`src/rtl/uart_pkg.sv`:
```
// Shared types and line-level constants for the UART transmit path.
package uart_pkg;

    typedef enum logic [1:0] {
        StIdle,
        StStart,
        StData,
        StStop
    } uart_state_e;

    localparam int unsigned DATA_BITS = 8;
    localparam logic        START_LVL = 1'b0;
    localparam logic        STOP_LVL  = 1'b1;
    localparam logic        IDLE_LVL  = 1'b1;

endpackage

```
`src/rtl/uart_bit_timer.sv`:
```
// Free-running bit-period counter; strobes bit_end_o on the last cycle of each serial bit.
module uart_bit_timer #(
    parameter int unsigned CLKS_PER_BIT = 10
) (
    input  logic clk_i,
    input  logic rst_i,
    input  logic clear_i,
    output logic bit_end_o
);

    localparam int unsigned CntW = (CLKS_PER_BIT > 1) ? $clog2(CLKS_PER_BIT) : 1;
    localparam logic [CntW-1:0] TermCnt = CntW'(CLKS_PER_BIT - 1);

    logic [CntW-1:0] cnt_q, cnt_d;

    assign bit_end_o = (cnt_q == TermCnt);

    // Wrapping at terminal count restarts the period for whichever state comes next.
    always_comb begin
        cnt_d = cnt_q + CntW'(1);
        if (clear_i || bit_end_o) begin
            cnt_d = '0;
        end
    end

    always_ff @(posedge clk_i or posedge rst_i) begin
        if (rst_i) begin
            cnt_q <= '0;
        end else begin
            cnt_q <= cnt_d;
        end
    end

endmodule

```
`src/rtl/uart_tx_ctrl.sv`:
```
// UART transmitter: start bit, 8 data bits LSB-first, stop bit, all outputs registered.
module uart_tx_ctrl
    import uart_pkg::*;
#(
    parameter int unsigned CLKS_PER_BIT = 10
) (
    input  logic       clk_i,
    input  logic       rst_i,
    input  logic       tx_start_i,
    input  logic [7:0] tx_data_i,
    output logic       tx_busy_o,
    output logic       tx_done_o,
    output logic       serial_out_o
);

    uart_state_e state_q;
    logic [7:0]  shift_q;
    logic [2:0]  idx_q;
    logic        serial_q;
    logic        busy_q;
    logic        done_q;
    logic        bit_end;

    // Timer is held at zero while idle so the start bit gets a full period.
    uart_bit_timer #(
        .CLKS_PER_BIT(CLKS_PER_BIT)
    ) u_bit_timer (
        .clk_i    (clk_i),
        .rst_i    (rst_i),
        .clear_i  (state_q == StIdle),
        .bit_end_o(bit_end)
    );

    always_ff @(posedge clk_i or posedge rst_i) begin
        if (rst_i) begin
            state_q  <= StIdle;
            shift_q  <= '0;
            idx_q    <= '0;
            serial_q <= IDLE_LVL;
            busy_q   <= 1'b0;
            done_q   <= 1'b0;
        end else begin
            done_q <= 1'b0;
            unique case (state_q)
                StIdle: begin
                    if (tx_start_i) begin
                        shift_q  <= tx_data_i;
                        idx_q    <= '0;
                        serial_q <= START_LVL;
                        busy_q   <= 1'b1;
                        state_q  <= StStart;
                    end
                end
                StStart: begin
                    if (bit_end) begin
                        idx_q    <= '0;
                        serial_q <= shift_q[0];
                        state_q  <= StData;
                    end
                end
                StData: begin
                    if (bit_end) begin
                        shift_q <= {1'b0, shift_q[7:1]};
                        if (idx_q == 3'(DATA_BITS - 1)) begin
                            serial_q <= STOP_LVL;
                            state_q  <= StStop;
                        end else begin
                            idx_q    <= idx_q + 3'd1;
                            serial_q <= shift_q[1];
                        end
                    end
                end
                StStop: begin
                    if (bit_end) begin
                        serial_q <= IDLE_LVL;
                        busy_q   <= 1'b0;
                        done_q   <= 1'b1;
                        state_q  <= StIdle;
                    end
                end
                default: begin
                    state_q <= StIdle;
                end
            endcase
        end
    end

    assign tx_busy_o    = busy_q;
    assign tx_done_o    = done_q;
    assign serial_out_o = serial_q;

endmodule

```
`config.mk`:
```
export PLATFORM = asap7
export DESIGN_NAME = uart_tx_ctrl
export DESIGN_NICKNAME = d
export VERILOG_FILES = /design/src/rtl/uart_pkg.sv /design/src/rtl/uart_bit_timer.sv /design/src/rtl/uart_tx_ctrl.sv
export SDC_FILE = /design/constraint.sdc
export NUM_CORES = 1
export LEC_CHECK = 0
export ABC_AREA = 0
export BUFFER_PORTS_ARGS = -buffer_cell BUFx3_ASAP7_75t_R
export CAP_MARGIN = 20
export CORE_AREA = 1.2 1.2 7.7 7.9
export CORNER = BC
export CTS_BUF_LIST = BUFx4_ASAP7_75t_R BUFx8_ASAP7_75t_R
export CTS_CLUSTER_DIAMETER = 8
export DETAILED_ROUTE_END_ITERATION = 10
export DIE_AREA = 0 0 8.9 9.1
export SYNTH_ARGS = -nofsm -noshare
export SYNTH_HDL_FRONTEND = slang
export SYNTH_HIERARCHICAL = 1
export SYNTH_MINIMUM_KEEP_SIZE = 0
export SYNTH_SLANG_ARGS = --single-unit
```
`constraint.sdc`:
```
# times in ps, capacitances in fF
create_clock -name clk_i -period 240 [get_ports clk_i]
set_input_delay 24 -clock clk_i [delete_from_list [all_inputs] [get_ports clk_i]]
set_output_delay 24 -clock clk_i [all_outputs]
set_load 2 [all_outputs]
```
=== Word level (Yosys, flattened, before mapping) ===
Cells that the tools add are included.
W data, S select, Z words.

* Bits in registers: 20
* Output and inout port bits: 3
* Logic and storage cells: 56

* $add $sub $neg: 2
* Equal/unequal tests: 11
* Muxes and demuxes: 26
* Reductions and logical operators: 10

{| class="wikitable"
|+ Operator list
! kind !! count
|-
| $mux W8 || 2
|-
| $pmux W8 S2 || 1
|-
| $mux W3 || 4
|-
| $mux W2 || 5
|-
| $reduce_and A5 Y1 || 2
|-
| $mux W1 || 9
|-
| $pmux W3 S3 || 1
|-
| $pmux W2 S4 || 1
|-
| $ne A2 B1 Y1 const B || 3
|-
| $ne A2 B2 Y1 const B || 3
|-
| $reduce_and A3 Y1 || 2
|-
| $add A4 B1 Y4 const B || 1
|-
| $eq A2 B2 Y1 const B || 2
|-
| $eq A4 B4 Y1 const B || 1
|-
| $mux W4 || 1
|-
| $pmux W1 S4 || 1
|-
| $reduce_and A4 Y1 || 1
|-
| $reduce_bool A2 Y1 || 2
|-
| $add A3 B1 Y3 const B || 1
|-
| $eq A3 B3 Y1 const B || 1
|-
| $reduce_bool A3 Y1 || 1
|-
| $eq A2 B1 Y1 const B || 1
|-
| $logic_not A2 Y1 || 1
|-
| $pmux W1 S2 || 1
|-
| $logic_or A1 B1 Y1 || 1
|}

=== Longest topological paths before layout ===
Gate-level depths: netlist (run 1).

* Depth after elaboration: 4
* Depth in mapped cells: 5
* Gate-level depth less buffers: 5

=== Modules after synthesis ===
The synthesis (run 1) kept the hierarchy.

{| class="wikitable"
|+ Modules (own cells, without submodules)
! module !! instances !! cells an instance !! area each (um^2) !! sequential area each (um^2)
|-
| uart_tx_ctrl || 1 || 97 || 12.830 || 6.065
|-
| uart_bit_timer || 1 || 24 || 3.164 || 1.516
|}

=== Worst setup path before layout (run 1) ===
No wires, ideal clock.

* Path kind: reg2reg
* Start point: register u_bit_timer.cnt_q[0]
* End point: register shift_q[7]
* Arrival time: 160.5 ps
* Data required time: 234.2 ps
* Path slack: 73.7 ps
* Stages on the path, launching flop included: 6
* Buffers on the path: 0
* Clock period less this slack: 166.3 ps
* Cells stage by stage: DFFASRHQNx1 -> INVx2 -> AND4x2 -> AO21x2 -> NAND2x2 -> AO32x2

* Word-level cells in the longest chain between the ends: 3

{| class="wikitable"
|+ Ends and longest elaborated chain
! what !! line !! RTL
|-
| start, declared || uart_bit_timer.sv:14 || <nowiki>logic [CntW-1:0] cnt_q, cnt_d;</nowiki>
|-
| start signal, assigned || uart_bit_timer.sv:30 || <nowiki>cnt_q <= cnt_d;</nowiki>
|-
| $eq A4 B4 Y1 || uart_bit_timer.sv:16 || <nowiki>assign bit_end_o = (cnt_q == TermCnt);</nowiki>
|-
| via bit_end || uart_tx_ctrl.sv:22 || <nowiki>logic bit_end;</nowiki>
|-
| $ne A2 B1 Y1 (no line) || - ||
|-
| $reduce_and A3 Y1 (no line) || - ||
|-
| end signal, assigned || uart_tx_ctrl.sv:47 || <nowiki>shift_q <= tx_data_i;</nowiki>
|-
| end signal, assigned || uart_tx_ctrl.sv:63 || <nowiki>shift_q <= {1'b0, shift_q[7:1]};</nowiki>
|-
| end, declared || uart_tx_ctrl.sv:17 || <nowiki>logic [7:0] shift_q;</nowiki>
|}

The timed path passes the listed nets, and every way through them passes these cells.
A chain may end at the register's enable or synchronous reset.

=== Worst setup path in the final report (run 1) ===
* Start point: register u_bit_timer.cnt_q[0]
* End point: register shift_q[1]

Same word-level chain as after synthesis.

==> results of run 1 <==
[cell usage after synthesis (2+ instances only)]
cell type    number
OA211x2           3
INVx1            23
AND3x1           10
OR3x1             5
TIEHIx1           2
BUFx3             2
OA21x2            9
AO21x1           21
AND2x2            3
OR2x2             2
DFFASRHQNx1      20
INVx2             3
OR4x1             2
NAND2x1           3
[stage by stage]
stage,instance area [um^2],hold WS (ps),util
2_1_floorplan,16.78,19.26,-
3_3_place_gp,19.09,33.32,0.4583
3_5_place_dp,19.09,33.26,0.4583
4_1_cts,19.79,7.678,0.4751
5_1_grt,19.79,8.814,0.4751
6_report,19.79,8.317,0.4751
[routing by layer]
layer  GRT usage  routed length, um  up-vias
M6             0                  0        0
M1             -                  -      454
M3       0.09279                135       40
M2       0.09654                111      605
M4       0.01939                 21        8
M7             0                  0        -
M5       0.01809                  7        0
[cell usage in the layout (no fill, tap or decap)]
cell,instances
AO21x2,1
BUFx8,1
BUFx4,3
INVx2,3
OA211x2,3
OAI21x1,1
AND3x1,10
BUFx3,14
BUFx2,3
AO21x1,21
AO221x1,1
INVx1,23
AND2x2,3
AO22x1,1
NOR2x1,1
TIEHIx1,20
NOR2x2,1
OR4x1,2
AND2x4,1
AO32x1,1
DFFASRHQNx1,20
OA21x2,9
AOI21x1,1
AND4x2,1
OR3x1,5
NAND2x1,3
NAND2x2,1
OR2x2,2
AO32x2,1
[kinds of logic (layout without fill, tap and decap cells)]
group / Yosys count / after routing
AOI/OAI and AO/OA: 40 / 40
buffers and inverters: 29 / 47
DFF: 20 / 20
and+or+nand+nor: 30 / 30
other: 2 / 20
[how the worst min path moves through the flow]
stage	start	to	slack, ps
after floorplan	rst_i	u_bit_timer/cnt_q[0]	19
after global placement	rst_i	u_bit_timer/cnt_q[1]	33
after detailed placement	rst_i	u_bit_timer/cnt_q[0]	33
after CTS	rst_i	u_bit_timer/cnt_q[0]	8
after global routing	rst_i	u_bit_timer/cnt_q[0]	9
final	rst_i	u_bit_timer/cnt_q[0]	8
[power groups by stage]
stage          logic [uW]  clock network (uW)  registers [uW]
2_1_floorplan         267                   0             232
3_3_place_gp          287                   0             237
3_5_place_dp          290                   0             238
4_1_cts               291                89.7             235
5_1_grt               306                92.6             238
6_report              289                87.1             235
[state kept, by name, summed over array words and instances (netlist names)]
register / flops
u_bit_timer/cnt_q: 4
tx_busy_o: 1
idx_q: 3
serial_out_o: 1
tx_done_o: 1
state_q: 2
shift_q: 8
[final cells by class]
type | count | area [um^2] | area share
tie cells | 20 | 0.8748 | 0.04422
flip-flops and latches | 20 | 7.582 | 0.3832
multi-input cells | 70 | 6.823 | 0.3449
repair buffers | 17 | 1.443 | 0.07295
inverters | 26 | 1.181 | 0.05969
well taps | 48 | 1.400 | 0.07074
clock buffers | 4 | 0.4811 | 0.02432
[tightest hold or removal path: stages]
cell and delay, ps:
BUFx2 11, BUFx3 12, BUFx2 12, INVx1 12
[timing repair]
action,CTS,global route
endpoints found under the hold margin,5,0
setup buffers,0,0
hold buffers,3,0
endpoints found under the setup margin,0,0
==> flow_summary_export.csv, run 1 <==
group,metric,value,unit
run_status,status,"complete, no violations",
worst_setup_path,critPathKind,"reg2reg",
global_routing,grt_max_degree,17,
routing,avgViaCountPerCell,5.400,
routing,avgRoutedWirePerCell,1.346,um
worst_setup_path,crit_slowest_cell,"DFFASRHQNx1",
timing,setup_viol,0,
layout,layout.nets,169,
placed_design,gp_congestion,0.4945,
logic_synthesis,yosys.area_share.xor_xnor,0,
flow_run,drv_cap,0,
logic_synthesis,synth_compound_area_frac,0.2479,
clock_network,cts.repair.resized,0,
global_routing,grt_pass1_vias,1089,
worst_setup_path,startpoint,"u_bit_timer/cnt_q[0]",
logic_synthesis,async_reset_ff_frac,1.000,
power_and_ir_drop,p_total,612.0,uW
clock_network,clk_latency,39,ps
worst_setup_path,crit_fanout,8,
logic_synthesis,synth_top_area_frac,0.4740,
logic_synthesis,yosysWarnings,33,
worst_setup_path,reg2reg_slack,62,ps
power_and_ir_drop,pwr-share-comb,0.473,
worst_setup_path,worst_ep_arrival_time,204,ps
placed_design,portBuffers,13,
timing,skew,1.746,ps
timing,fin_crit_sh,0.7423,
timing,finalHoldViolations,0,
power_and_ir_drop,clkPwrFrac,0.142,
floorplan,row_count,24,
worst_setup_path,rr_worst_depth,5,
worst_setup_path,worst_ep_required_time,266,ps
worst_setup_path,r2r-end,"shift_q[1]",
timing,rsz0062_at_grt,"false",
global_routing,track_usage,0.04651,
logic_synthesis,yosys_most_used_dff,"DFFASRHQNx1",
routing,ant_nets,0,
clock_network,cts.path.max_buffers,2,
power_and_ir_drop,seqPwrFrac,0.385,
floorplan,die_h,9.100,um
power_and_ir_drop,p_leak,0.009017,uW
power_and_ir_drop,powerDensity,30930,nW/um^2
layout,insertedDiodeCount,0,
timing,slew_violations,0,
timing,slew_headroom,0.6757,
floorplan,die_w,8.900,um
worst_setup_path,path_delay_family,"compound AO/OA/AOI/OAI gates",
logic_synthesis,synthAdderAreaFrac,0,
clock_network,htree_levels,1,
floorplan,pin_count,14,
floorplan,initial_core_util,0.3841,
logic_synthesis,syn_inst,121,
logic_synthesis,synth_cell_types,27,
timing,fin_ws,61.84,ps
routing,vias,1107,
placed_design,dpl.cell_count,198,
hold_path,hold_path.class,"in2async",
timing,period_minus_slack,178.2,ps
clock_network,cts_inserted_buffers,3,
clock_network,cts-root-buf,"BUFx4",
worst_setup_path,cp.depth,5,
worst_setup_path,max_stage_delay,55,ps
placed_design,pre_cts_slack,64.49,ps
worst_setup_path,path_cells,"INVx2 > AND4x2 > AO21x2 > AO21x1 > OA21x2",
routing,drt-initial-drc-count,35,
global_routing,grt_pass1_wl,474,um
logic_synthesis,ys_seq_area_frac,0.4740,
logic_synthesis,syn-cell-area,15.99,um^2
routing,wl,276,um
worst_setup_path,start_kind,"flip-flop",
clock_network,cts_tree,"done",
layout,fill_cells,228,
timing,fin_tns_setup,0,ps
floorplan,core,41.64,um^2
global_routing,grt_overflow,0,
worst_setup_path,critPathBufInv,1,
worst_setup_path,rr_startpoint,"u_bit_timer/cnt_q[0]",
layout,drive_gt1_frac,0.2994,
logic_synthesis,avgSynthCellArea,0.1322,um^2
placed_design,hpwl,217.8,um
routing,drtPass1Iterations,2,
layout,layout.cells.non_filler,205,
power_and_ir_drop,netSwitchingFraction,0.3625,
logic_synthesis,synth_area_leaders,"DFFASRHQNx1 (47%), AO21x1 (11%), INVx1 (6.3%), OA21x2 (5.7%), AND3x1 (5.5%)",
layout,syn_to_final_growth,23.70,%
routing,drc,0,
timing,tightest_slew,103.8,ps
floorplan,dieArea,80.99,um^2
power_and_ir_drop,vdd_drop_max,4360,uV
worst_setup_path,endpoint,"shift_q[1]",
clock_network,clkSinkCount,20,
logic_synthesis,yosys.area_share.simple,0.1787,
worst_setup_path,crit_path_end_kind,"flip-flop",
logic_synthesis,synth_comb_area_leader,"compound AO/OA/AOI/OAI gates",
logic_synthesis,ys_ff_latch,20,
logic_synthesis,synth_top_area_cell,"DFFASRHQNx1",
power_and_ir_drop,switchingPower,221.8,uW
clock_network,clk_pin_slew,17,ps
timing,fmax,5.613,GHz
power_and_ir_drop,p_int,390.2,uW
Note: power is estimated with default switching activity, not from simulation.
==> inputs of run 2 (changes only) <==
Clock period 240 ps to 175 ps, I/O delays scaled along.
==> flow_summary_export.csv, run 2 (synthesized netlist as in run 1, its figures left out) <==
group,metric,value,unit
run_status,status,"complete, no violations",
worst_setup_path,reg2reg_slack,5,ps
worst_setup_path,path_delay_family,"compound AO/OA/AOI/OAI gates",
clock_network,cts_inserted_buffers,3,
placed_design,portBuffers,13,
timing,fin_tns_setup,0,ps
worst_setup_path,crit_fanout,8,
worst_setup_path,max_stage_delay,54,ps
worst_setup_path,rr_startpoint,"u_bit_timer/cnt_q[1]",
timing,slew_headroom,0.8314,
power_and_ir_drop,switchingPower,310.7,uW
layout,largest_reg_flops,8,
worst_setup_path,path_cells,"AND4x2 > AO21x2 > NAND2x2 > AO32x2",
power_and_ir_drop,netSwitchingFraction,0.3660,
clock_network,clk_latency,38,ps
placed_design,hpwl,221.9,um
timing,rsz0062_at_grt,"false",
timing,fin_ws,5.477,ps
floorplan,initial_core_util,0.3841,
layout,regMostFlops,"shift_q",
timing,tightest_slew,53.94,ps
timing,slew_violations,0,
layout,drive_gt1_frac,0.3210,
layout,insertedDiodeCount,0,
worst_setup_path,crit_slowest_cell,"DFFASRHQNx1",
power_and_ir_drop,pwr-share-comb,0.532,
worst_setup_path,start_kind,"flip-flop",
timing,finalHoldViolations,0,
clock_network,htree_levels,1,
clock_network,cts-root-buf,"BUFx4",
power_and_ir_drop,p_leak,0.009389,uW
routing,drtPass1Iterations,3,
power_and_ir_drop,powerDensity,42030,nW/um^2
routing,drt-initial-drc-count,37,
routing,wl_m3,143,um
hold_path,hold_path.class,"in2async",
worst_setup_path,crit_path_end_kind,"flip-flop",
power_and_ir_drop,clkPwrFrac,0.108,
worst_setup_path,critPathBufInv,0,
clock_network,clkSinkCount,20,
clock_network,hold_buffers,3,
timing,skew,1.304,ps
timing,setup_viol,0,
routing,avgRoutedWirePerCell,1.390,um
routing,avgViaCountPerCell,5.595,
global_routing,grt_overflow,0,
worst_setup_path,worst_ep_required_time,211,ps
global_routing,track_usage,0.04878,
floorplan,pin_count,14,
clock_network,cts_setup_buffers,0,
worst_setup_path,worst_ep_arrival_time,205,ps
routing,vias,1175,
worst_setup_path,rr_worst_depth,4,
layout,stdcell_area,20.19,um^2
placed_design,gp_congestion,0.4762,
clock_network,cts_tree,"done",
power_and_ir_drop,vdd_drop_max,6720,uV
layout,top_regs,"shift_q (8), u_bit_timer/cnt_q (4), idx_q (3)",
timing,period_minus_slack,169.5,ps
routing,wl_m2,123,um
global_routing,grt_pass1_wl,501,um
routing,dr_wl_m4,19,um
placed_design,pre_cts_slack,8.196,ps
timing,fmax,5.899,GHz
power_and_ir_drop,p_int,538.1,uW
floorplan,die_w,8.900,um
global_routing,grt_max_degree,21,
layout,layout.cells.non_filler,210,
layout,final_cell_mix,"INVx1 (23), AO21x1 (21), DFFASRHQNx1 (20), TIEHIx1 (20), BUFx3 (19)",
placed_design,dpl.cell_count,204,
timing,whs,3.323,ps
clock_network,clk_pin_slew,16,ps
floorplan,core,41.64,um^2
power_and_ir_drop,seqPwrFrac,0.361,
worst_setup_path,r2r-end,"shift_q[7]",
flow_run,drv_cap,0,
floorplan,row_count,24,
layout,layout.nets,175,
global_routing,grt_pass1_vias,1152,
layout,fill_cells,235,
layout,final_common_cell,"INVx1",
routing,wl,292,um
worst_setup_path,critPathKind,"reg2reg",
floorplan,die_h,9.100,um
layout,syn_to_final_growth,26.26,%
routing,ant_nets,0,
floorplan,dieArea,80.99,um^2
clock_network,cts.path.max_buffers,2,
placed_design,placed_area,19.67,um^2
routing,drc,0,
timing,fin_crit_sh,0.9687,
clock_network,cts.repair.resized,0,
[run 2: changes by cell type in the layout (fill, tap and decap cells not counted)]
| cell | delta |
|---|---|
| BUFx3 | +5 |
| BUFx6f | +1 |
| BUFx8 | -1 |
[run 2: routing by layer]
metal / GRT usage / share of wire / vias to the layer above
M1: - / - / 465
M6: 0 / 0 / 0
M3: 0.09643 / 0.49 / 41
M5: 0.01700 / 0.021 / 0
M7: 0 / 0 / -
M2: 0.1080 / 0.42 / 663
M4: 0.01582 / 0.065 / 6
[run 2: power by group through the flow]
stage               logic (uW)  clock network, uW  registers (uW)
finish                     451               91.3             306
floorplan                  367                  0             318
global route               473               99.4             310
CTS                        452               93.7             307
global placement           444                  0             311
detailed placement         448                  0             311
[run 2: tightest hold or removal path: cells and delay by family]
family | cells | cell delay (ps)
buffers and inverters | 4 | 47
[run 2: how the worst max path moves through the flow]
stage,from,end,slack [ps],cells after the start
6_report,u_bit_timer/cnt_q[1],shift_q[7],5,4
5_1_grt,u_bit_timer/cnt_q[0],shift_q[7],0.6,5
4_1_cts,u_bit_timer/cnt_q[0],shift_q[7],7,5
3_5_place_dp,u_bit_timer/cnt_q[1],shift_q[7],8,4
3_3_place_gp,u_bit_timer/cnt_q[0],shift_q[7],11,5
2_1_floorplan,u_bit_timer/cnt_q[0],shift_q[7],9,5
[run 2: final cells by class]
class | count | area, um^2 | share of cell area
Sequential cell | 20 | 7.582 | 0.3755
Multi-Input combinational cell | 70 | 6.823 | 0.3379
Timing Repair Buffer | 23 | 2.027 | 0.1004
Tap cell | 48 | 1.400 | 0.06931
Inverter | 26 | 1.181 | 0.05848
Tie cell | 20 | 0.8748 | 0.04332
Clock buffer | 3 | 0.3062 | 0.01516
[run 2: per-stage QoR]
stage | total power [uW] | utilization
after floorplan | 684.7 | -
after global placement | 755.0 | 0.4723
after detailed placement | 759.2 | 0.4723
after CTS | 851.8 | 0.4849
after global routing | 883.0 | 0.4849
final | 848.7 | 0.4849
==> inputs of run 3 (changes only) <==
Settings changed: RECOVER_POWER from default to 100.
==> flow_summary_export.csv, run 3 (synthesized netlist as in run 1, its figures left out) <==
group,metric,value,unit
routing,wl,294,um
routing,ant_nets,0,
clock_network,cts.path.max_buffers,2,
routing,avgViaCountPerCell,5.657,
clock_network,clkSinkCount,20,
clock_network,clk_latency,38,ps
routing,drt-initial-drc-count,37,
power_and_ir_drop,vdd_drop_max,6481,uV
timing,skew,1.446,ps
placed_design,hpwl,221.9,um
worst_setup_path,start_kind,"flip-flop",
timing,finalHoldViolations,0,
timing,slew_violations,0,
global_routing,grt_overflow,0,
routing,drtPass1Iterations,3,
floorplan,dieArea,80.99,um^2
floorplan,core,41.64,um^2
layout,final_cell_mix,"INVx1 (23), AO21x1 (21), DFFASRHQNx1 (20), TIEHIx1 (20), BUFx3 (12)",
hold_path,hold_path.class,"in2async",
run_status,status,"complete, no violations",
floorplan,die_w,8.900,um
layout,fill_cells,238,
clock_network,cts-root-buf,"BUFx4",
worst_setup_path,crit_fanout,8,
layout,syn_to_final_growth,25.62,%
global_routing,track_usage,0.04878,
floorplan,row_count,24,
worst_setup_path,rr_startpoint,"u_bit_timer/cnt_q[0]",
layout,top_regs,"shift_q (8), u_bit_timer/cnt_q (4), idx_q (3)",
worst_setup_path,crit_slowest_cell,"DFFASRHQNx1",
worst_setup_path,path_delay_family,"compound AO/OA/AOI/OAI gates",
floorplan,initial_core_util,0.3841,
floorplan,die_h,9.100,um
worst_setup_path,crit_path_end_kind,"flip-flop",
timing,rsz0062_at_grt,"false",
timing,fin_crit_sh,0.9634,
layout,insertedDiodeCount,0,
layout,drive_gt1_frac,0.3210,
clock_network,htree_levels,1,
layout,largest_reg_flops,8,
layout,regMostFlops,"shift_q",
worst_setup_path,max_stage_delay,46,ps
worst_setup_path,critPathBufInv,1,
clock_network,clk_pin_slew,16,ps
global_routing,grt_max_degree,21,
worst_setup_path,worst_ep_arrival_time,204,ps
flow_run,drv_cap,0,
placed_design,portBuffers,13,
layout,layout.cells.non_filler,210,
timing,tightest_slew,54.05,ps
worst_setup_path,worst_ep_required_time,211,ps
power_and_ir_drop,p_leak,0.009198,uW
clock_network,cts_inserted_buffers,3,
placed_design,dpl.cell_count,204,
worst_setup_path,path_cells,"INVx2 > AND4x2 > AO21x2 > NAND2x2 > AO32x2",
worst_setup_path,r2r-end,"shift_q[7]",
clock_network,cts.repair.resized,0,
global_routing,grt_pass1_wl,501,um
timing,period_minus_slack,168.6,ps
routing,avgRoutedWirePerCell,1.400,um
routing,vias,1188,
routing,drc,0,
layout,layout.nets,175,
placed_design,gp_congestion,0.4762,
timing,slew_headroom,0.8311,
global_routing,grt_pass1_vias,1152,
timing,fmax,5.931,GHz
timing,setup_viol,0,
worst_setup_path,critPathKind,"reg2reg",
timing,fin_tns_setup,0,ps
clock_network,cts_tree,"done",
worst_setup_path,reg2reg_slack,6,ps
layout,multiInputGateArea,6.823,um^2
layout,seq_area,7.582,um^2
layout,final_common_cell,"INVx1",
floorplan,pin_count,14,
power_and_ir_drop,powerDensity,41930,nW/um^2
worst_setup_path,rr_worst_depth,5,
==> run 3: cell types whose count changed in the layout (fill, tap and decap cells not counted) <==
cell	change
BUFx2	+7
BUFx3	-7
==> run 3: worst max path at each step <==
| stage | startpoint | end | slack [ps] | depth (start not counted) |
|---|---|---|---|---|
| floorplan | u_bit_timer/cnt_q[0] | shift_q[7] | 9 | 5 |
| global route | u_bit_timer/cnt_q[0] | shift_q[7] | 1 | 5 |
| detailed placement | u_bit_timer/cnt_q[1] | shift_q[7] | 8 | 4 |
| global placement | u_bit_timer/cnt_q[0] | shift_q[7] | 11 | 5 |
| finish | u_bit_timer/cnt_q[0] | shift_q[7] | 6 | 5 |
| CTS | u_bit_timer/cnt_q[0] | shift_q[7] | 7 | 5 |
==> run 3: power by group <==
part	switching, uW	internal (uW)
clock network	50.3	41.4
registers	43.3	262
logic	217	228
==> run 3: metal layers <==
metal	share of wire	vias to the layer above	wire length, um	global-route usage
M7	0	-	0	0
M6	0	0	0	0
M5	0.020	0	6	0.01700
M4	0.065	6	19	0.01582
M3	0.49	54	144	0.09643
M2	0.42	663	124	0.1080
M1	-	465	-	-
==> run 3: area by class of cell <==
class / instances / area share
Clock buffer: 3 / 0.01524
Inverter: 26 / 0.05878
Multi-Input combinational cell: 70 / 0.3396
Sequential cell: 20 / 0.3774
Tap cell: 48 / 0.06967
Tie cell: 20 / 0.04354
Timing Repair Buffer: 23 / 0.09579
==> run 3: metrics by stage <==
step                      power (uW)    util  cell area, um^2  hold WS, ps  setup WS (ps)
after global placement         755.0  0.4723            19.67        26.87          10.89
after global routing           875.8  0.4825            20.09        3.617          1.281
after detailed placement       759.2  0.4723            19.67        27.06          8.196
final                          842.3  0.4825            20.09        4.194          6.399
after floorplan                684.7       -            16.78        12.76          8.744
after CTS                      851.8  0.4849            20.19        2.648          7.492
==> run 3: repair_timing <==
| item | in CTS | in global routing |
|---|---|---|
| hold buffers | 3 | 0 |
| endpoints found under the hold margin | 21 | 0 |
| setup buffers | 0 | 0 |
| endpoints found under the setup margin | 0 | 0 |
==> run 3: worst reg2reg max path, stage by stage, from the launching register on <==
cell and delay, ps:
DFFASRHQNx1 46, INVx2 12, AND4x2 33, AO21x2 29
NAND2x2 17, AO32x2 30
